$ cat src/rtl/load_store_queue.sv
// load_store_queue
//   Buffers address-resolved loads and stores between the memory reservation
//   station and a single dmem port. Stores sit in a circular store queue (SQ)
//   and drain to memory in program order once the ROB commits them. Loads sit
//   in a circular load queue (LQ), issue in order, forward from an older store
//   that fully covers them, and are discarded on flush.
//
// Ports
//   clk, rst            clock, synchronous active-high reset
//   flush               pipeline flush (mispredict)
//   iss_*               issue handshake and operands from the reservation station
//   commit_valid/_idx   ROB head is a store committing this cycle
//   dmem_*              word-aligned request (addr/rmask/wmask/wdata), rdata/resp back
//   wb_ld_*             load result to the CDB plus RVFI fields
//   wb_st_*             store marked done in the ROB plus RVFI fields
module load_store_queue #(
  parameter int LQ_DEPTH  = 4,
  parameter int SQ_DEPTH  = 4,
  parameter int ROB_IDX_W = 4
) (
  input  logic                 clk,
  input  logic                 rst,
  input  logic                 flush,
  input  logic                 iss_valid,
  output logic                 iss_ready,
  input  logic                 iss_is_store,
  input  logic [2:0]           iss_funct3,
  input  logic [31:0]          iss_rs1_data,
  input  logic [31:0]          iss_imm,
  input  logic [31:0]          iss_rs2_data,
  input  logic [ROB_IDX_W-1:0] iss_rob_idx,
  input  logic [4:0]           iss_rd_addr,
  input  logic                 commit_valid,
  input  logic [ROB_IDX_W-1:0] commit_rob_idx,
  output logic [31:0]          dmem_addr,
  output logic [3:0]           dmem_rmask,
  output logic [3:0]           dmem_wmask,
  output logic [31:0]          dmem_wdata,
  input  logic [31:0]          dmem_rdata,
  input  logic                 dmem_resp,
  output logic                 wb_ld_valid,
  output logic [ROB_IDX_W-1:0] wb_ld_rob_idx,
  output logic [4:0]           wb_ld_rd_addr,
  output logic [31:0]          wb_ld_data,
  output logic [31:0]          wb_ld_mem_addr,
  output logic [3:0]           wb_ld_rmask,
  output logic [31:0]          wb_ld_rdata,
  output logic                 wb_st_valid,
  output logic [ROB_IDX_W-1:0] wb_st_rob_idx,
  output logic [31:0]          wb_st_mem_addr,
  output logic [3:0]           wb_st_wmask,
  output logic [31:0]          wb_st_wdata
);
  localparam int LQ_AW = $clog2(LQ_DEPTH);
  localparam int SQ_AW = $clog2(SQ_DEPTH);

  function automatic logic [3:0] byte_mask(input logic [2:0] f3, input logic [1:0] off);
    logic [3:0] base;
    case (f3[1:0])
      2'b00:   base = 4'b0001;
      2'b01:   base = 4'b0011;
      default: base = 4'b1111;
    endcase
    return base << off;
  endfunction

  function automatic logic [31:0] load_extend(input logic [31:0] word, input logic [1:0] off,
                                              input logic [2:0] f3);
    logic [31:0] sh;
    sh = word >> {off, 3'b000};
    case (f3)
      3'b000:  return 32'($signed(sh[7:0]));
      3'b001:  return 32'($signed(sh[15:0]));
      3'b100:  return {24'd0, sh[7:0]};
      3'b101:  return {16'd0, sh[15:0]};
      default: return sh;
    endcase
  endfunction

  // Pointers carry an extra wrap bit above the index.
  logic [SQ_AW:0] sq_head, sq_cmt, sq_tail, sq_cmt_nxt;
  logic [LQ_AW:0] lq_head, lq_tail;

  logic [29:0]          sq_word  [SQ_DEPTH];
  logic [3:0]           sq_wmask [SQ_DEPTH];
  logic [31:0]          sq_wdata [SQ_DEPTH];
  logic [ROB_IDX_W-1:0] sq_rob   [SQ_DEPTH];

  logic [29:0]          lq_word  [LQ_DEPTH];
  logic [3:0]           lq_rmask [LQ_DEPTH];
  logic [1:0]           lq_off   [LQ_DEPTH];
  logic [2:0]           lq_f3    [LQ_DEPTH];
  logic [ROB_IDX_W-1:0] lq_rob   [LQ_DEPTH];
  logic [4:0]           lq_rd    [LQ_DEPTH];
  logic [SQ_AW:0]       lq_snap  [LQ_DEPTH];

  logic req_busy, req_is_store, ld_killed;

  // ---- stage 0: issue decode, queue status, arbitration ----
  logic [31:0] iss_addr, iss_wdata;
  logic [3:0]  iss_mask;
  logic        sq_full, lq_full, lq_empty;
  logic        st_fire, ld_fire, commit_fire;
  logic [SQ_AW-1:0] sh_idx;
  logic [LQ_AW-1:0] lh_idx;

  assign iss_addr  = iss_rs1_data + iss_imm;
  assign iss_mask  = byte_mask(iss_funct3, iss_addr[1:0]);
  assign iss_wdata = iss_rs2_data << {iss_addr[1:0], 3'b000};

  assign sq_full  = (sq_head[SQ_AW-1:0] == sq_tail[SQ_AW-1:0]) && (sq_head[SQ_AW] != sq_tail[SQ_AW]);
  assign lq_full  = (lq_head[LQ_AW-1:0] == lq_tail[LQ_AW-1:0]) && (lq_head[LQ_AW] != lq_tail[LQ_AW]);
  assign lq_empty = (lq_head == lq_tail);

  assign iss_ready = !rst && !flush && (iss_is_store ? !sq_full : !lq_full);
  assign st_fire   = iss_valid && iss_ready && iss_is_store;
  assign ld_fire   = iss_valid && iss_ready && !iss_is_store;

  assign sh_idx = sq_head[SQ_AW-1:0];
  assign lh_idx = lq_head[LQ_AW-1:0];

  // Commit applies only to the oldest uncommitted store, and only if the tag agrees.
  assign commit_fire = commit_valid && (sq_cmt != sq_tail) &&
                       (commit_rob_idx == sq_rob[sq_cmt[SQ_AW-1:0]]);
  assign sq_cmt_nxt  = sq_cmt + {{SQ_AW{1'b0}}, commit_fire};

  // Older stores for the LQ head are SQ head .. snapshot-1. Scanning oldest to
  // youngest and letting later matches win picks the youngest overlapping store.
  logic             fwd_hit, fwd_cover;
  logic [SQ_AW-1:0] fwd_idx;
  logic [SQ_AW:0]   older_cnt, scan_ptr;
  logic [3:0]       ovl;

  always_comb begin
    fwd_hit   = 1'b0;
    fwd_cover = 1'b0;
    fwd_idx   = '0;
    scan_ptr  = '0;
    ovl       = '0;
    older_cnt = lq_snap[lh_idx] - sq_head;
    for (int i = 0; i < SQ_DEPTH; i++) begin
      scan_ptr = sq_head + (SQ_AW+1)'(i);
      ovl      = sq_wmask[scan_ptr[SQ_AW-1:0]] & lq_rmask[lh_idx];
      if (((SQ_AW+1)'(i) < older_cnt) && (sq_word[scan_ptr[SQ_AW-1:0]] == lq_word[lh_idx]) &&
          (ovl != 4'd0)) begin
        fwd_hit   = 1'b1;
        fwd_cover = (ovl == lq_rmask[lh_idx]);
        fwd_idx   = scan_ptr[SQ_AW-1:0];
      end
    end
  end

  logic ld_outstanding, st_issue, ld_issue, fwd_go, resp_fire, st_pop, ld_resp_ok, lq_pop;

  assign ld_outstanding = req_busy && !req_is_store;
  assign st_issue   = !req_busy && (sq_head != sq_cmt);
  assign ld_issue   = !req_busy && !st_issue && !lq_empty && !fwd_hit && !flush;
  assign fwd_go     = !lq_empty && !ld_outstanding && fwd_hit && fwd_cover && !flush;
  assign resp_fire  = req_busy && dmem_resp;
  assign st_pop     = resp_fire && req_is_store;
  assign ld_resp_ok = resp_fire && !req_is_store && !ld_killed && !flush;
  assign lq_pop     = ld_resp_ok || fwd_go;

  // ---- stage 1: queue storage (data only) ----
  always_ff @(posedge clk) begin
    if (st_fire) begin
      sq_word[sq_tail[SQ_AW-1:0]]  <= iss_addr[31:2];
      sq_wmask[sq_tail[SQ_AW-1:0]] <= iss_mask;
      sq_wdata[sq_tail[SQ_AW-1:0]] <= iss_wdata;
      sq_rob[sq_tail[SQ_AW-1:0]]   <= iss_rob_idx;
    end
    if (ld_fire) begin
      lq_word[lq_tail[LQ_AW-1:0]]  <= iss_addr[31:2];
      lq_rmask[lq_tail[LQ_AW-1:0]] <= iss_mask;
      lq_off[lq_tail[LQ_AW-1:0]]   <= iss_addr[1:0];
      lq_f3[lq_tail[LQ_AW-1:0]]    <= iss_funct3;
      lq_rob[lq_tail[LQ_AW-1:0]]   <= iss_rob_idx;
      lq_rd[lq_tail[LQ_AW-1:0]]    <= iss_rd_addr;
      lq_snap[lq_tail[LQ_AW-1:0]]  <= sq_tail;
    end
  end

  // ---- stage 1: pointers, dmem request, writeback registers ----
  always_ff @(posedge clk) begin
    if (rst) begin
      sq_head <= '0; sq_cmt <= '0; sq_tail <= '0;
      lq_head <= '0; lq_tail <= '0;
      req_busy <= 1'b0; req_is_store <= 1'b0; ld_killed <= 1'b0;
      dmem_addr <= '0; dmem_rmask <= '0; dmem_wmask <= '0; dmem_wdata <= '0;
      wb_ld_valid <= 1'b0; wb_ld_rob_idx <= '0; wb_ld_rd_addr <= '0; wb_ld_data <= '0;
      wb_ld_mem_addr <= '0; wb_ld_rmask <= '0; wb_ld_rdata <= '0;
      wb_st_valid <= 1'b0; wb_st_rob_idx <= '0; wb_st_mem_addr <= '0;
      wb_st_wmask <= '0; wb_st_wdata <= '0;
    end else begin
      // Flush rolls the tail back to the first uncommitted store; committed ones keep draining.
      sq_cmt  <= sq_cmt_nxt;
      sq_tail <= flush ? sq_cmt_nxt : sq_tail + {{SQ_AW{1'b0}}, st_fire};
      sq_head <= sq_head + {{SQ_AW{1'b0}}, st_pop};
      if (flush) begin
        lq_head <= '0;
        lq_tail <= '0;
      end else begin
        lq_head <= lq_head + {{LQ_AW{1'b0}}, lq_pop};
        lq_tail <= lq_tail + {{LQ_AW{1'b0}}, ld_fire};
      end

      if (resp_fire) begin
        req_busy   <= 1'b0;
        dmem_rmask <= 4'd0;
        dmem_wmask <= 4'd0;
        ld_killed  <= 1'b0;
      end else if (st_issue) begin
        req_busy     <= 1'b1;
        req_is_store <= 1'b1;
        dmem_addr    <= {sq_word[sh_idx], 2'b00};
        dmem_rmask   <= 4'd0;
        dmem_wmask   <= sq_wmask[sh_idx];
        dmem_wdata   <= sq_wdata[sh_idx];
      end else if (ld_issue) begin
        req_busy     <= 1'b1;
        req_is_store <= 1'b0;
        dmem_addr    <= {lq_word[lh_idx], 2'b00};
        dmem_rmask   <= lq_rmask[lh_idx];
        dmem_wmask   <= 4'd0;
        dmem_wdata   <= 32'd0;
      end
      // A flushed in-flight load still has to consume its response, but silently.
      if (flush && ld_outstanding && !resp_fire) ld_killed <= 1'b1;

      wb_st_valid <= st_fire;
      if (st_fire) begin
        wb_st_rob_idx  <= iss_rob_idx;
        wb_st_mem_addr <= {iss_addr[31:2], 2'b00};
        wb_st_wmask    <= iss_mask;
        wb_st_wdata    <= iss_wdata;
      end

      wb_ld_valid <= lq_pop;
      if (lq_pop) begin
        wb_ld_rob_idx  <= lq_rob[lh_idx];
        wb_ld_rd_addr  <= lq_rd[lh_idx];
        wb_ld_mem_addr <= {lq_word[lh_idx], 2'b00};
        wb_ld_rmask    <= lq_rmask[lh_idx];
      end
      if (ld_resp_ok) begin
        wb_ld_rdata <= dmem_rdata;
        wb_ld_data  <= load_extend(dmem_rdata, lq_off[lh_idx], lq_f3[lh_idx]);
      end else if (fwd_go) begin
        wb_ld_rdata <= sq_wdata[fwd_idx];
        wb_ld_data  <= load_extend(sq_wdata[fwd_idx], lq_off[lh_idx], lq_f3[lh_idx]);
      end
    end
  end
endmodule

$ cat config.mk
export PLATFORM = asap7
export DESIGN_NAME = load_store_queue
export DESIGN_NICKNAME = d
export VERILOG_FILES = /design/src/rtl/load_store_queue.sv
export SDC_FILE = /design/constraint.sdc
export NUM_CORES = 1
export LEC_CHECK = 0
export BUFFER_PORTS_ARGS = -buffer_cell BUFx2_ASAP7_75t_R
export CAP_MARGIN = 0
export CORE_MARGIN = 1.2
export CORE_UTILIZATION = 50
export CORNER = BC
export CTS_BUF_LIST = BUFx2_ASAP7_75t_R
export DETAILED_ROUTE_END_ITERATION = 10
export MAX_ROUTING_LAYER = M5
export PLACE_DENSITY = 0.75
export SLEW_MARGIN = 25
export SYNTH_ARGS = -nofsm -noshare
export SYNTH_HDL_FRONTEND = slang
export SYNTH_SLANG_ARGS = --single-unit
$ cat constraint.sdc
# times in ps, capacitances in fF
create_clock -name clk -period 965 [get_ports clk]
set_clock_uncertainty 10 [all_clocks]
set_input_delay 193 -clock clk [delete_from_list [all_inputs] [get_ports clk]]
set_output_delay 193 -clock clk [all_outputs]
set_load 10 [all_outputs]
# Yosys cells after proc, flatten, opt, wreduce, memory -nomap -nowiden
# Memory sizes are Yosys's and may differ from the RTL's. A register that Yosys moved wholly into a read port is not among the register bits.
# Cells that the tools add are included.
dict set report classes {
  shifts 4
  n_mul 0
  mux 46
  order_cmp 4
  reduce_logical 61
  bitwise_logic 5
  n_eq_ne 20
  div_mod_pow 0
  addsub 10
}
# cell count
set op_table {}
lappend op_table {{32-bit two-way mux} 8}
lappend op_table {{32-bit one-hot mux with 4 select lines} 2}
lappend op_table {{30-bit equality test} 4}
lappend op_table {{32-bit by 5-bit >> shifter with 32-bit output} 2}
lappend op_table {{1-bit logical AND} 34}
lappend op_table {{32-bit adder} 1}
lappend op_table {{32-bit by 5-bit left shift with 32-bit output} 1}
lappend op_table {{2-bit two-way mux} 13}
lappend op_table {{4-bit equality test} 5}
lappend op_table {{1-bit two-way mux} 19}
lappend op_table {{4-bit bitwise AND} 4}
lappend op_table {{4-bit nonzero test} 4}
lappend op_table {{3-bit by 1-bit adder with 3-bit output} 5}
lappend op_table {{1-bit zero test} 13}
lappend op_table {{4-bit two-way mux} 2}
lappend op_table {{4-bit one-hot mux with 2 select lines} 1}
lappend op_table {{3-bit equality test, second input constant} 2}
lappend op_table {{1-bit by 3-bit less-than comparator with 1-bit output, first input constant} 2}
lappend op_table {{2-bit by 3-bit less-than comparator with 1-bit output, first input constant} 2}
lappend op_table {{3-bit inequality test} 2}
lappend op_table {{2-bit nonzero test} 3}
lappend op_table {{2-bit adder, second input constant} 2}
lappend op_table {{2-bit equality test} 2}
lappend op_table {{2-bit OR reduction} 2}
lappend op_table {{other kinds (14)} 15}
dict set report word_totals {
  regBits 260
  rom_bits 0
  n_memories 11
  elab_cells 183
  ram_bits 484
  output_inout_bits 256
  inputBits 151
  latch_bits 0
}
# name depth word_bits rd rd_clocked_by_memory_dff write_ports line
set memory_table {}
lappend memory_table {sq_wdata 4 32 2 1 1 86} ;# logic [31:0] sq_wdata [SQ_DEPTH];
lappend memory_table {lq_word 4 30 1 1 1 89} ;# logic [29:0] lq_word [LQ_DEPTH];
lappend memory_table {sq_word 4 30 4 1 1 84} ;# logic [29:0] sq_word [SQ_DEPTH];
lappend memory_table {lq_rd 4 5 1 1 1 94} ;# logic [4:0] lq_rd [LQ_DEPTH];
lappend memory_table {lq_rmask 4 4 1 1 1 90} ;# logic [3:0] lq_rmask [LQ_DEPTH];
lappend memory_table {lq_rob 4 4 1 1 1 93} ;# logic [ROB_IDX_W-1:0] lq_rob [LQ_DEPTH];
lappend memory_table {{+5 memories} - - - - - -}

# Logic depth before layout (Yosys ltp)
# Gate-level depths: netlist (run 1).
dict set report depth {
  ltp_word 14
  mapped_depth 25
  ltp_nobuf 18
}

# Worst setup path after synthesis (run 1)
# No wires, ideal clock.
dict set report synth_path {
  path_type {reg2reg}
  from {register lq_head[1]}
  to {register wb_ld_data[24]}
  stages_incl_launch_ff 25
  arrival_time_ps 591.9
  period_less_slack_ps 612.0
  slack_ps 353.0
  path_cell_list {DFFHQNx1 BUFx2 BUFx2 BUFx2 BUFx2 BUFx2 NAND2x1 OA211x2 AO21x1 FAx1 XNOR2x2 XNOR2x2 OR4x1 OR4x1 OR3x1 OA21x2 BUFx3 OAI21x1 AOI211x1 OR3x1 OA211x2 AO211x2 BUFx3 AO221x1 AO32x1}
}
dict set report synth_via {
  elab_chain_cells 7
}
# item line
set synth_rtl {}
lappend synth_rtl {{from (decl)} 82} ;# logic [LQ_AW:0] lq_head, lq_tail;
lappend synth_rtl {{from (signal assigned)} 203} ;# lq_head <= lq_head + {{LQ_AW{1'b0}}, lq_pop};
lappend synth_rtl {{3-bit equality test} 113} ;# assign lq_empty = (lq_head == lq_tail);
lappend synth_rtl {{1-bit zero test} 158} ;# assign fwd_go = !lq_empty && !ld_outstanding && fwd_hit && fwd_cover && !flush;
lappend synth_rtl {{1-bit logical AND (4 in series)} 158}
lappend synth_rtl {{2-bit nonzero test (no source line)} -}
lappend synth_rtl {{to (signal assigned)} 247} ;# wb_ld_data <= load_extend(dmem_rdata, lq_off[lh_idx], lq_f3[lh_idx]);
lappend synth_rtl {{to (signal assigned)} 250} ;# wb_ld_data <= load_extend(sq_wdata[fwd_idx], lq_off[lh_idx], lq_f3[lh_idx]);
lappend synth_rtl {{to (decl)} 44} ;# output logic [31:0] wb_ld_data,
# Every way passes these cells.
# A chain may end at the register's enable or synchronous reset.

# Worst setup path in the final report (run 1)
dict set report layout_path {
  from {register sq_head[0]}
  to {register wb_ld_data[8]}
}
dict set report layout_via {
  elab_chain_cells 13
  word_cells_on_any_way 51
  cone_classes {add/sub (4); order compare (4); eq/ne (6); shift (1); mux (15); bitwise (3); reduce/logical (15); memory (3)}
}
# item line
set layout_rtl {}
lappend layout_rtl {{from (decl)} 81} ;# logic [SQ_AW:0] sq_head, sq_cmt, sq_tail, sq_cmt_nxt;
lappend layout_rtl {{from (signal assigned)} 198} ;# sq_head <= sq_head + {{SQ_AW{1'b0}}, st_pop};
lappend layout_rtl {{2-bit by 1-bit adder with 2-bit output or 3-bit subtractor (tied branches)} {142, 140}}
lappend layout_rtl {{memory read 4 x 30 bit (tied with other cells)} -}
lappend layout_rtl {{30-bit equality test (tied with other cells)} 144} ;# if (((SQ_AW+1)'(i) < older_cnt) && (sq_word[scan_ptr[SQ_AW-1:0]] == lq_word[lh_idx]) &&
lappend layout_rtl {{1-bit logical AND or 4-bit nonzero test (tied branches)} {144, 145}}
lappend layout_rtl {{1-bit logical AND or 2-bit two-way mux (tied branches)} 144}
lappend layout_rtl {{2-bit two-way mux (3 in series)} 144}
lappend layout_rtl {{memory read 4 x 32 bit} -}
lappend layout_rtl {{32-bit by 5-bit >> shifter with 32-bit output} 70} ;# sh = word >> {off, 3'b000};
lappend layout_rtl {{32-bit one-hot mux with 4 select lines} 71} ;# case (f3)
lappend layout_rtl {{32-bit two-way mux} 248} ;# end else if (fwd_go) begin
lappend layout_rtl {{32-bit two-way mux} 245} ;# if (ld_resp_ok) begin
# Several ways; a longest one is shown, not always the timed one. The select of a mux whose other input is x is not followed.

==> key figures, run 1 <==
Place
  – Port Buf Inserts: 400
  – Pre-CTS WS: 199 ps
  – Cells after DPL: 5648
  – Routability cong.: 0.734
  – Post-DP HPWL: 12600 um

STA
  – Setup_tns: 0 ps
  – Final Worst Setup Slack: 164 ps
  – Min cycle time layout: 801 ps
  – Fin crit share: 83.0%
  – RSZ-0062 raised after global routing: no
  – Worst Max-Slew Pin Slew: 242 ps
  – Max-slew violation count: 0
  – Fmax: 1.25 GHz
  – Fin. Hold Viols: 0
  – Setup violations, final: 0
  – Worst rel slew slack: 24.3%

Synth
  – Flops & latches, synth: 751
  – Synth Instances: 5281
  – Synth area leaders: DFFHQNx1 33%, OA211x2 8.7%, AO21x1 6.5%
  – Cell accounting for the most synthesized area: DFFHQNx1
  – Register area share after synthesis: 33.5%
  – Asr flop ratio synth: 0%
  – Count of cell types in the netlist: 43
  – Total number of yosys warnings: 1
  – Main synth FF type: DFFHQNx1
  – Netlist Area Pre-Place: 654 um2
  – Top cell type's share of synthesized area: 33.5%
  – Syn avg cell area: 0.124 um2

Clock tree
  – CTS tree: done
  – Root Driver: BUFx2
  – TritonCTS buffer count: 136
  – Max clock buf depth: 3
  – H-tree depth: 4
  – Hold Buf Count CTS: 0
  – Cts repair resizes: 0
  – Worst-path clk slew: 19 ps
  – Clock latency at the later pin of the worst-skew pair: 107 ps
  – Post CTS Setup Buffer Count: 0
  – CTS Sinks: 751

Setup path
  – Crit path arrival time: 893 ps
  – Worst Path Class, Setup: flip-flop to flip-flop
  – Crit path launch: sq_head[0]
  – Critical path launch point type: flip-flop
  – CP Capture Type: flip-flop
  – Worst Path Max Fanout: 86
  – R2r startpoint: sq_head[0]
  – Critical path data required time: 1057 ps

Floorplanning
  – Die width: 38.6 um
  – Core Area: 1300 um2
  – I/O Pins: 407
  – Initial core utilization: 50.5%
  – Area of the die: 1490 um2
  – Num rows: 133
  – Die height: 38.6 um

Finish
  – Register area: 219 um2
  – Non-Filler Instances: 5873
  – NumNets Final: 5614
  – Fillers: 6671
  – Area occupied by multi-input gates: 380 um2
  – Commonest non-fill, non-tap cell in the layout: DFFHQNx1
  – Share of layout cells above drive strength 1: 45.7%
  – Most frequent cells in the layout: 748 x DFFHQNx1, 593 x BUFx2, 533 x INVx1
  – Area delta synth->final: 4.65%
  – Final core utilization: 52.8%
  – ANT cells: 0

Outcome
  – Status: complete, no violations

Detailed routing
  – ANT nets after route: 0
  – 1st-pass router iterations: 4
  – DR iter-0 viols: 1243
  – Routed wire per std cell: 3.00 um
  – Routed WL: 17600 um
  – Post-route DRC: 0
  – Vias per cell: 8.52
  – Total number of vias: 50000

Global routing
  – Total grt overflow: 0
  – First-pass GRT wire length: 25400 um
  – Largest net degree at the start of global routing: 124
  – Gr usage total: 17.8%
  – Vias in the first global route: 41800

Power
  – VDD IR max: 1270 uV
  – Total power: 3.25 mW
  – Leak: 482 nW
  – Pwr/cell area: 4750 nW/um2

Worst hold path
  – HP Class: flip-flop to flip-flop
  – Hold path startpoint: lq_word[0][6]

Run
  – Max Cap Violations: 0
critical path: stages, from the launching register on:
cell and delay [ps]:
DFFHQNx3 88, INVx3 50, BUFx6f 40, OA211x2 63, AO21x1 28, XNOR2x2 23
OR5x1 35, OR5x1 32, AO21x1 22, NOR2x1 9, OA22x2 17, OA21x2 45
NOR2x2 63, BUFx3 59, AND2x2 55, AO32x1 32, OR2x2 16
registers in the layout, summed over array words and instances (netlist names), 5 cells and up:
name            flops
wb_st_wdata        32
wb_ld_rdata        32
wb_ld_rd_addr       5
lq_off              8
dmem_addr          30
lq_rd              20
lq_snap            12
lq_word           120
lq_f3              12
sq_wdata          128
wb_ld_data         32
wb_ld_mem_addr     30
dmem_wdata         32
sq_rob             16
sq_word           120
wb_st_mem_addr     30
lq_rmask           16
sq_wmask           16
lq_rob             16
kinds of logic after synthesis:
kind of cell | Yosys count | share of synthesized area, %
AO/OA/AOI/OAI | 1797 | 31.9
XOR/XNOR | 171 | 4.20
adder cells (fa/ha/maj) | 35 | 0.736
buffers and inverters | 955 | 8.39
flip-flops | 751 | 33.5
other | 1 | 0.00669
AND/OR/NAND/NOR | 1571 | 21.3
path summary, 6_finish.rpt:
check | end | cells past startpoint | slack, ps
max reg2reg | wb_ld_data[8] | 16 | 164
max | wb_ld_data[8] | 16 | 164
min | lq_word[0][6] | 1 | 25
min reg2reg | lq_word[0][6] | 1 | 25
where the power goes:
group / switching, mW / leakage [nW] / internal [mW]
logic: 0.546 / 358 / 0.553
clock network: 0.453 / 9.44 / 0.270
registers: 0.0909 / 115 / 1.34
total: 1.09 / 482 / 2.16
cell usage after synthesis, drive strengths merged, types with 74 or more instances:
library cell / count
AO211: 88
AND2: 437
XNOR2: 97
BUF: 416
DFFHQN: 751
OA211: 487
XOR2: 74
AOI211: 89
AOI21: 80
NAND2: 445
OR2: 195
AND3: 91
OR3: 129
AO21: 488
NOR2: 194
INV: 539
OA21: 409
per-layer routing:
metal	part of all wire [%]	GRT usage [%]	wire length (um)	vias up
M4	16	5.38	2740	464
M6	0	-	0	0
M5	2.6	2.64	453	0
M7	0	-	0	-
M2	40	35.8	7050	27200
M1	-	-	-	18400
M3	42	23.7	7400	3951
through the flow:
step	area (um2)	hold slack (ps)
2_1_floorplan	654	24.0
3_3_place_gp	667	24.9
3_5_place_dp	667	25.2
4_1_cts	682	25.3
5_1_grt	684	26.2
6_report	684	25.0
layout make-up:
type	instances	share of cell area (%)
inverter	539	3.47
clock buffer	193	2.06
multi-input combinational	3574	55.6
tap	333	1.42
timing repair buffer	452	5.17
tie	6	0.0384
sequential	751	32.0
clock inverter	25	0.243
No activity file was read; power rests on OpenSTA's default activity.
==> inputs of run 2 (changes only) <==
Settings changed: ABC_AREA set to 1.
Clock period 965 ps to 780 ps, I/O delays scaled along.
==> run 2 against run 1 <==
Effect of this change:
- final cell count grew 13%
- hold slack better by 1.5 ps
- setup slack got worse by 72 ps
- die area is 6.7% higher
- count of clock-buffer cells in the layout shrank 10
- global-route usage shrank 0.063 points
- critical endpoint is now wb_ld_data[14]
- final area increased by 7.4%
- highest routed layer unchanged
- critical path type unchanged
==> key figures, run 2 <==
Outcome
  – Status: complete, no violations (unchanged)

Clock tree
  – Cts repair resizes: 0 (unchanged)
  – Clock latency at the later pin of the worst-skew pair: 108 ps (was 107 ps)
  – CTS tree: done (unchanged)
  – TritonCTS buffer count: 136 (unchanged)
  – Hold Buf Count CTS: 0 (unchanged)
  – CTS Sinks: 751 (unchanged)
  – H-tree depth: 4 (unchanged)
  – Max clock buf depth: 3 (unchanged)
  – Root Driver: BUFx2 (unchanged)
  – Worst-path clk slew: 21 ps (was 19 ps)
  – Post CTS Setup Buffer Count: 0 (unchanged)

Synth
  – Cell accounting for the most synthesized area: DFFHQNx1 (unchanged)
  – Synth area leaders: DFFHQNx1 31%, NOR2x1 12%, AO21x1 8.5% (was DFFHQNx1 33%, OA211x2 8.7%, AO21x1 6.5%)
  – Top cell type's share of synthesized area: 31.3% (was 33.5%)
  – Count leader, synth: NOR2x1 (was DFFHQNx1)
  – Flops & latches, synth: 751 (unchanged)
  – Syn avg cell area: 0.118 um2 (was 0.124 um2)
  – Main synth FF type: DFFHQNx1 (unchanged)
  – Total number of yosys warnings: 1 (unchanged)
  – Synth Instances: 5956 (was 5281)
  – Synth cell count leaders: 987 x NOR2x1, 751 x DFFHQNx1, 684 x AO21x1 (was 751 x DFFHQNx1, 537 x INVx1, 488 x AO21x1)
  – Register area share after synthesis: 31.3% (was 33.5%)
  – Asr flop ratio synth: 0% (unchanged)
  – Netlist Area Pre-Place: 701 um2 (was 654 um2)
  – Count of cell types in the netlist: 43 (unchanged)

Detailed routing
  – Routed wire per std cell: 2.79 um (was 3.00 um)
  – ANT nets after route: 0 (unchanged)
  – Vias per cell: 7.81 (was 8.52)
  – Post-route DRC: 0 (unchanged)
  – 1st-pass router iterations: 4 (unchanged)
  – Routed WL: 18500 um (was 17600 um)
  – Total number of vias: 51700 (was 50000)
  – DR iter-0 viols: 921 (was 1243)

Finish
  – Max FFs per register: 128 (unchanged)
  – ANT cells: 0 (unchanged)
  – Most frequent cells in the layout: 984 x NOR2x1, 747 x DFFHQNx1, 684 x AO21x1 (was 748 x DFFHQNx1, 593 x BUFx2, 533 x INVx1)
  – Share of layout cells above drive strength 1: 23.6% (was 45.7%)
  – Commonest non-fill, non-tap cell in the layout: NOR2x1 (was DFFHQNx1)
  – NumNets Final: 6353 (was 5614)
  – Area delta synth->final: 4.91% (was 4.65%)
  – Fillers: 7304 (was 6671)

Power
  – Pwr/cell area: 5960 nW/um2 (was 4750 nW/um2)
  – Total power: 4.38 mW (was 3.25 mW)
  – Leak: 478 nW (was 482 nW)
  – VDD IR max: 1700 uV (was 1270 uV)

Floorplanning
  – Area of the die: 1590 um2 (was 1490 um2)
  – Num rows: 138 (was 133)
  – Die height: 39.8 um (was 38.6 um)
  – Die width: 39.8 um (was 38.6 um)
  – I/O Pins: 407 (unchanged)
  – Initial core utilization: 50.3% (was 50.5%)
  – Core Area: 1390 um2 (was 1300 um2)

Global routing
  – Largest net degree at the start of global routing: 79 (was 124)
  – First-pass GRT wire length: 26700 um (was 25400 um)
  – Vias in the first global route: 45100 (was 41800)
  – Total grt overflow: 0 (unchanged)
  – Gr usage total: 17.7% (was 17.8%)

Setup path
  – Slowest cell on crit path: DFFHQNx3 (unchanged)
  – Critical path launch point type: flip-flop (unchanged)
  – Most used cell, CP: NOR2x1
  – Cell Chain, Critical Path: BUFx6f > BUFx16f > NAND2x1 > OAI21x1 > NOR2x1 > NOR2x1 > XOR2x2 > NOR2x1 > NAND2x1 > NOR3x1 > INVx1 > NOR2x2 > AOI21x1 > NAND2x2 > NAND2x2 > AOI211x1 > OAI21x1 > AOI21x1 > AOI21x1 > BUFx3 > NOR2x1 > OAI21x1 (was INVx3 > BUFx6f > OA211x2 > AO21x1 > XNOR2x2 > OR5x1 > OR5x1 > AO21x1 > NOR2x1 > OA22x2 > OA21x2 > NOR2x2 > BUFx3 > AND2x2 > AO32x1 > OR2x2)
  – Top delay family on crit path: simple AND/OR/NAND/NOR gates (unchanged)
  – Worst Path Max Fanout: 51 (was 86)
  – Crit path buf inv count: 4 (was 3)
  – Critical path data required time: 860 ps (was 1057 ps)
  – Worst path max stage delay: 91 ps (was 88 ps)
  – Worst Path Class, Setup: flip-flop to flip-flop (unchanged)
  – CP Capture Type: flip-flop (unchanged)
  – Crit path arrival time: 769 ps (was 893 ps)
  – Flop-to-flop setup slack: 92 ps (was 164 ps)

STA
  – Fmax: 1.45 GHz (was 1.25 GHz)
  – Max-slew violation count: 0 (unchanged)
  – Setup violations, final: 0 (unchanged)
  – Worst Max-Slew Pin Slew: 218 ps (was 242 ps)
  – Fin. Hold Viols: 0 (unchanged)
  – Setup_tns: 0 ps (unchanged)
  – RSZ-0062 raised after global routing: no (unchanged)
  – Min cycle time layout: 688 ps (was 801 ps)
  – Worst rel slew slack: 31.9% (was 24.3%)
  – Fin crit share: 88.2% (was 83.0%)

Worst hold path
  – HP Class: flip-flop to flip-flop (unchanged)

Place
  – Routability cong.: 0.708 (was 0.734)
  – Port Buf Inserts: 400 (unchanged)
  – Post-DP HPWL: 13900 um (was 12600 um)

Run
  – Max Cap Violations: 0 (unchanged)
[run 2: changes by cell type in the layout (fill, tap and decap cells not counted), sizes merged, moves of 95 or more]
| cell | before | now |
|---|---|---|
| NAND2 | 445 | 688 |
| AOI21 | 80 | 390 |
| OA21 | 409 | 254 |
| NOR2 | 194 | 997 |
| XOR2 | 74 | 169 |
| OR3 | 129 | 4 |
| OR2 | 195 | 13 |
| OAI21 | 22 | 372 |
| AO21 | 488 | 684 |
| AND2 | 437 | 281 |
| OA211 | 487 | 5 |
[run 2: kinds of logic after synthesis]
kind of cell | Yosys count | synth area share [%]
buffers and inverters | 989 | 7.98
and+or+nand+nor | 2104 | 27.1
other | 1 | 0.00624
AOI/OAI and AO/OA | 1907 | 29.0
adders and majority gates | 5 | 0.125
xor gates and xnor gates | 199 | 4.56
DFF | 751 | 31.3
[run 2: per-layer routing]
layer | vias up | track usage (%) | wire [um]
M1 | 19700 | - | -
M2 | 28000 | 33.6 | 7260
M3 | 3567 | 25.2 | 8160
M4 | 431 | 5.34 | 2520
M5 | 0 | 2.72 | 519
M6 | 0 | - | 0
M7 | - | - | 0
[run 2: worst reg2reg max path, stage by stage (launching register included)]
cell	delay, ps
DFFHQNx3	91
BUFx6f	41
BUFx16f	27
NAND2x1	91
OAI21x1	21
NOR2x1	14
NOR2x1	10
XOR2x2	29
NOR2x1	11
NAND2x1	13
NOR3x1	18
INVx1	15
NOR2x2	20
AOI21x1	27
NAND2x2	22
NAND2x2	45
AOI211x1	44
OAI21x1	19
AOI21x1	14
AOI21x1	13
BUFx3	38
NOR2x1	29
OAI21x1	11
[run 2: cell type report]
cell class | count | area (um2) | area share (%)
Clock buffer | 183 | 13.3 | 1.82
Clock inverter | 31 | 1.90 | 0.258
Inverter | 619 | 27.3 | 3.71
Multi-Input combinational cell | 4215 | 426 | 58.0
Sequential cell | 751 | 219 | 29.8
Tap cell | 346 | 10.1 | 1.37
Tie cell | 6 | 0.262 | 0.0357
Timing Repair Buffer | 470 | 36.8 | 5.01
[run 2: through the flow]
| stage | utilization, % | area [um2] | instances | hold slack, ps | worst slack, ps |
|---|---|---|---|---|---|
| after floorplan | - | 701 | 5961 | 25.0 | 187 |
| after global placement | 51.6 | 719 | 6404 | 26.2 | 124 |
| after detailed placement | 51.7 | 719 | 6405 | 25.9 | 117 |
| after CTS | 52.7 | 734 | 6619 | 26.2 | 111 |
| after global routing | 52.8 | 735 | 6621 | 27.1 | 77.9 |
| final | 52.8 | 735 | 6621 | 26.5 | 91.8 |
[run 2: power by group]
| group | internal (mW) | leakage (nW) | switching [mW] |
|---|---|---|---|
| logic | 0.713 | 359 | 1.03 |
| registers | 1.66 | 110 | 0.112 |
| clock network | 0.319 | 9.07 | 0.552 |
[run 2: path summary, 6_finish.rpt]
path / cells past startpoint / from / to
max: 22 / sq_head[0] / wb_ld_data[14]
min: 1 / wb_ld_rdata[3] / wb_ld_rdata[3]
max reg2reg: 22 / sq_head[0] / wb_ld_data[14]
min reg2reg: 1 / wb_ld_rdata[3] / wb_ld_rdata[3]
==> inputs of run 3 (changes only) <==
Settings changed: ABC_AREA 1 to unset.
==> run 3 against run 2 <==
Effect of this change:
- power fell by 8.3%
- register-to-register slack got worse by 29 ps
- non-clock buffer count fell by 1
- hold slack worse by 1.4 ps
- largest power group unchanged
==> key figures, run 3 (synthesis results as in run 1) <==
Outcome
  – Status: complete, no violations (unchanged)

Detailed routing
  – M4 routed WL: 2790 um (was 2520 um)
  – Routed WL: 17500 um (was 18500 um)
  – M2 WL: 7090 um (was 7260 um)
  – DR iter-0 viols: 1313 (was 921)
  – ANT nets after route: 0 (unchanged)
  – Vias per cell: 8.49 (was 7.81)
  – Total number of vias: 50000 (was 51700)
  – 1st-pass router iterations: 4 (unchanged)
  – Routed wire per std cell: 2.98 um (was 2.79 um)
  – Post-route DRC: 0 (unchanged)
  – M3 Wirelength: 7150 um (was 8160 um)

Clock tree
  – Hold Buf Count CTS: 0 (unchanged)
  – Cts repair resizes: 0 (unchanged)
  – Root Driver: BUFx2 (unchanged)
  – H-tree depth: 4 (unchanged)
  – Clock latency at the later pin of the worst-skew pair: 106 ps (was 108 ps)
  – Post CTS Setup Buffer Count: 0 (unchanged)
  – TritonCTS buffer count: 136 (unchanged)
  – Worst-path clk slew: 20 ps (was 21 ps)
  – CTS Sinks: 751 (unchanged)
  – Max clock buf depth: 3 (unchanged)
  – CTS tree: done (unchanged)

Finish
  – Register area: 219 um2 (about the same)
  – Final core utilization: 52.9% (was 52.8%)
  – Fillers: 6902 (was 7304)
  – Area delta synth->final: 4.90% (was 4.91%)
  – Area occupied by multi-input gates: 380 um2 (was 426 um2)
  – Most frequent cells in the layout: 748 x DFFHQNx1, 588 x BUFx2, 533 x INVx1 (was 984 x NOR2x1, 747 x DFFHQNx1, 684 x AO21x1)
  – Share of layout cells above drive strength 1: 45.9% (was 23.6%)
  – Max FFs per register: 128 (unchanged)
  – NumNets Final: 5631 (was 6353)
  – Fin area: 686 um2 (was 735 um2)
  – ANT cells: 0 (unchanged)
  – Commonest non-fill, non-tap cell in the layout: DFFHQNx1 (was NOR2x1)

STA
  – Fin crit share: 92.0% (was 88.2%)
  – Fmax: 1.39 GHz (was 1.45 GHz)
  – Max-slew violation count: 0 (unchanged)
  – Min cycle time layout: 718 ps (was 688 ps)
  – Worst rel slew slack: 26.7% (was 31.9%)
  – Hold WS: 25.1 ps (was 26.5 ps)
  – Worst Max-Slew Pin Slew: 235 ps (was 218 ps)
  – Fin. Hold Viols: 0 (unchanged)
  – Setup violations, final: 0 (unchanged)
  – RSZ-0062 raised after global routing: no (unchanged)
  – Setup_tns: 0 ps (unchanged)

Setup path
  – Worst r2r dst: wb_ld_data[19] (was wb_ld_data[14])
  – Critical path data required time: 864 ps (was 860 ps)
  – Critical path launch point type: flip-flop (unchanged)
  – R2r startpoint: sq_head[0] (unchanged)
  – Crit path arrival time: 802 ps (was 769 ps)
  – Worst Path Max Fanout: 105 (was 51)
  – Worst Reg2Reg Path Length in Cells: 16 (was 22)
  – Worst Path Class, Setup: flip-flop to flip-flop (unchanged)
  – Flop-to-flop setup slack: 62 ps (was 92 ps)
  – CP Capture Type: flip-flop (unchanged)

Worst hold path
  – HP Class: flip-flop to flip-flop (unchanged)
  – Hold path depth: 1 (unchanged)
  – WHS Endpoint: lq_word[0][9] (was wb_ld_rdata[3])
  – Hold path startpoint: lq_word[0][9] (was wb_ld_rdata[3])

Place
  – Placed Instance Area: 669 um2 (was 719 um2)
  – Post-DP HPWL: 12600 um (was 13900 um)
  – Port Buf Inserts: 400 (unchanged)
  – Routability cong.: 0.734 (was 0.708)

Run
  – Max Cap Violations: 0 (unchanged)

Global routing
  – Largest net degree at the start of global routing: 113 (was 79)
  – First-pass GRT wire length: 25300 um (was 26700 um)
  – Gr usage total: 17.7% (about the same)
  – Vias in the first global route: 42100 (was 45100)
  – Total grt overflow: 0 (unchanged)

Power
  – Leak: 486 nW (was 478 nW)
  – VDD IR max: 1430 uV (was 1700 uV)
  – Pwr/cell area: 5860 nW/um2 (was 5960 nW/um2)
  – Psw: 1.35 mW (was 1.69 mW)
  – Sw Share: 33.6% (was 38.6%)
  – Clk pwr share: 22.2% (was 19.9%)
  – Combinational Power Share: 33.8% (was 39.7%)
  – Reg power frac: 44.0% (was 40.4%)
  – Internal cell power: 2.67 mW (was 2.69 mW)
  – Total power: 4.02 mW (was 4.38 mW)

Floorplanning
  – Num rows: 133 (was 138)
  – I/O Pins: 407 (unchanged)
  – Core Area: 1300 um2 (was 1390 um2)
  – Die height: 38.6 um (was 39.8 um)
  – Area of the die: 1490 um2 (was 1590 um2)
  – Initial core utilization: 50.5% (was 50.3%)
  – Die width: 38.6 um (was 39.8 um)
[run 3: layout make-up]
type	instances	share of cell area, %
well taps	333	1.42
clock buffers	188	2.00
tie cells	6	0.0383
repair buffers	469	5.40
flip-flops and latches	751	31.9
inverters	539	3.46
clock inverters	32	0.300
multi-input cells	3574	55.4
[run 3: critical path, cell delays in order (launching register included)]
cell      delay [ps]
DFFHQNx3          78
BUFx6f            38
BUFx3             63
AO211x2           31
AO22x1            19
AND4x1            15
OR5x1             26
OR4x1             35
OA211x2           25
AO222x2           33
AO211x2           46
AND2x2            31
OA211x2           23
NOR3x1            16
AO211x2           53
OA31x2            42
AO32x1            22
[run 3: per-stage QoR]
step	cells	worst slack, ps
3_5_place_dp	5667	116
2_1_floorplan	5286	168
3_3_place_gp	5667	127
6_report	5892	62.4
4_1_cts	5887	120
5_1_grt	5892	51.0
[run 3: power groups by stage]
| stage | clock [mW] | combinational [mW] | sequential (mW) |
|---|---|---|---|
| finish | 0.892 | 1.36 | 1.77 |
| global route | 0.949 | 1.40 | 1.77 |
| global placement | 0 | 1.32 | 1.82 |
| detailed placement | 0 | 1.33 | 1.82 |
| CTS | 0.893 | 1.34 | 1.77 |
| floorplan | 0 | 1.14 | 1.81 |
[run 3: metal layers]
layer  GRT usage (%)  part of all wire (%)
M2              36.0                    40
M3              22.7                    41
M4              5.76                    16
M5              3.00                   2.9
M6                 -                     0
M7                 -                     0
[run 3: how the worst max path moves through the flow]
stage	startpoint	end	slack, ps	cells after the start
detailed placement	sq_head[0]	wb_ld_data[19]	116	15
floorplan	lq_head[1]	wb_ld_data[24]	168	24
global placement	sq_head[0]	wb_ld_data[19]	127	16
CTS	sq_head[0]	wb_ld_data[19]	120	15
finish	sq_head[0]	wb_ld_data[19]	62	16
global route	sq_head[0]	wb_ld_data[21]	51	16
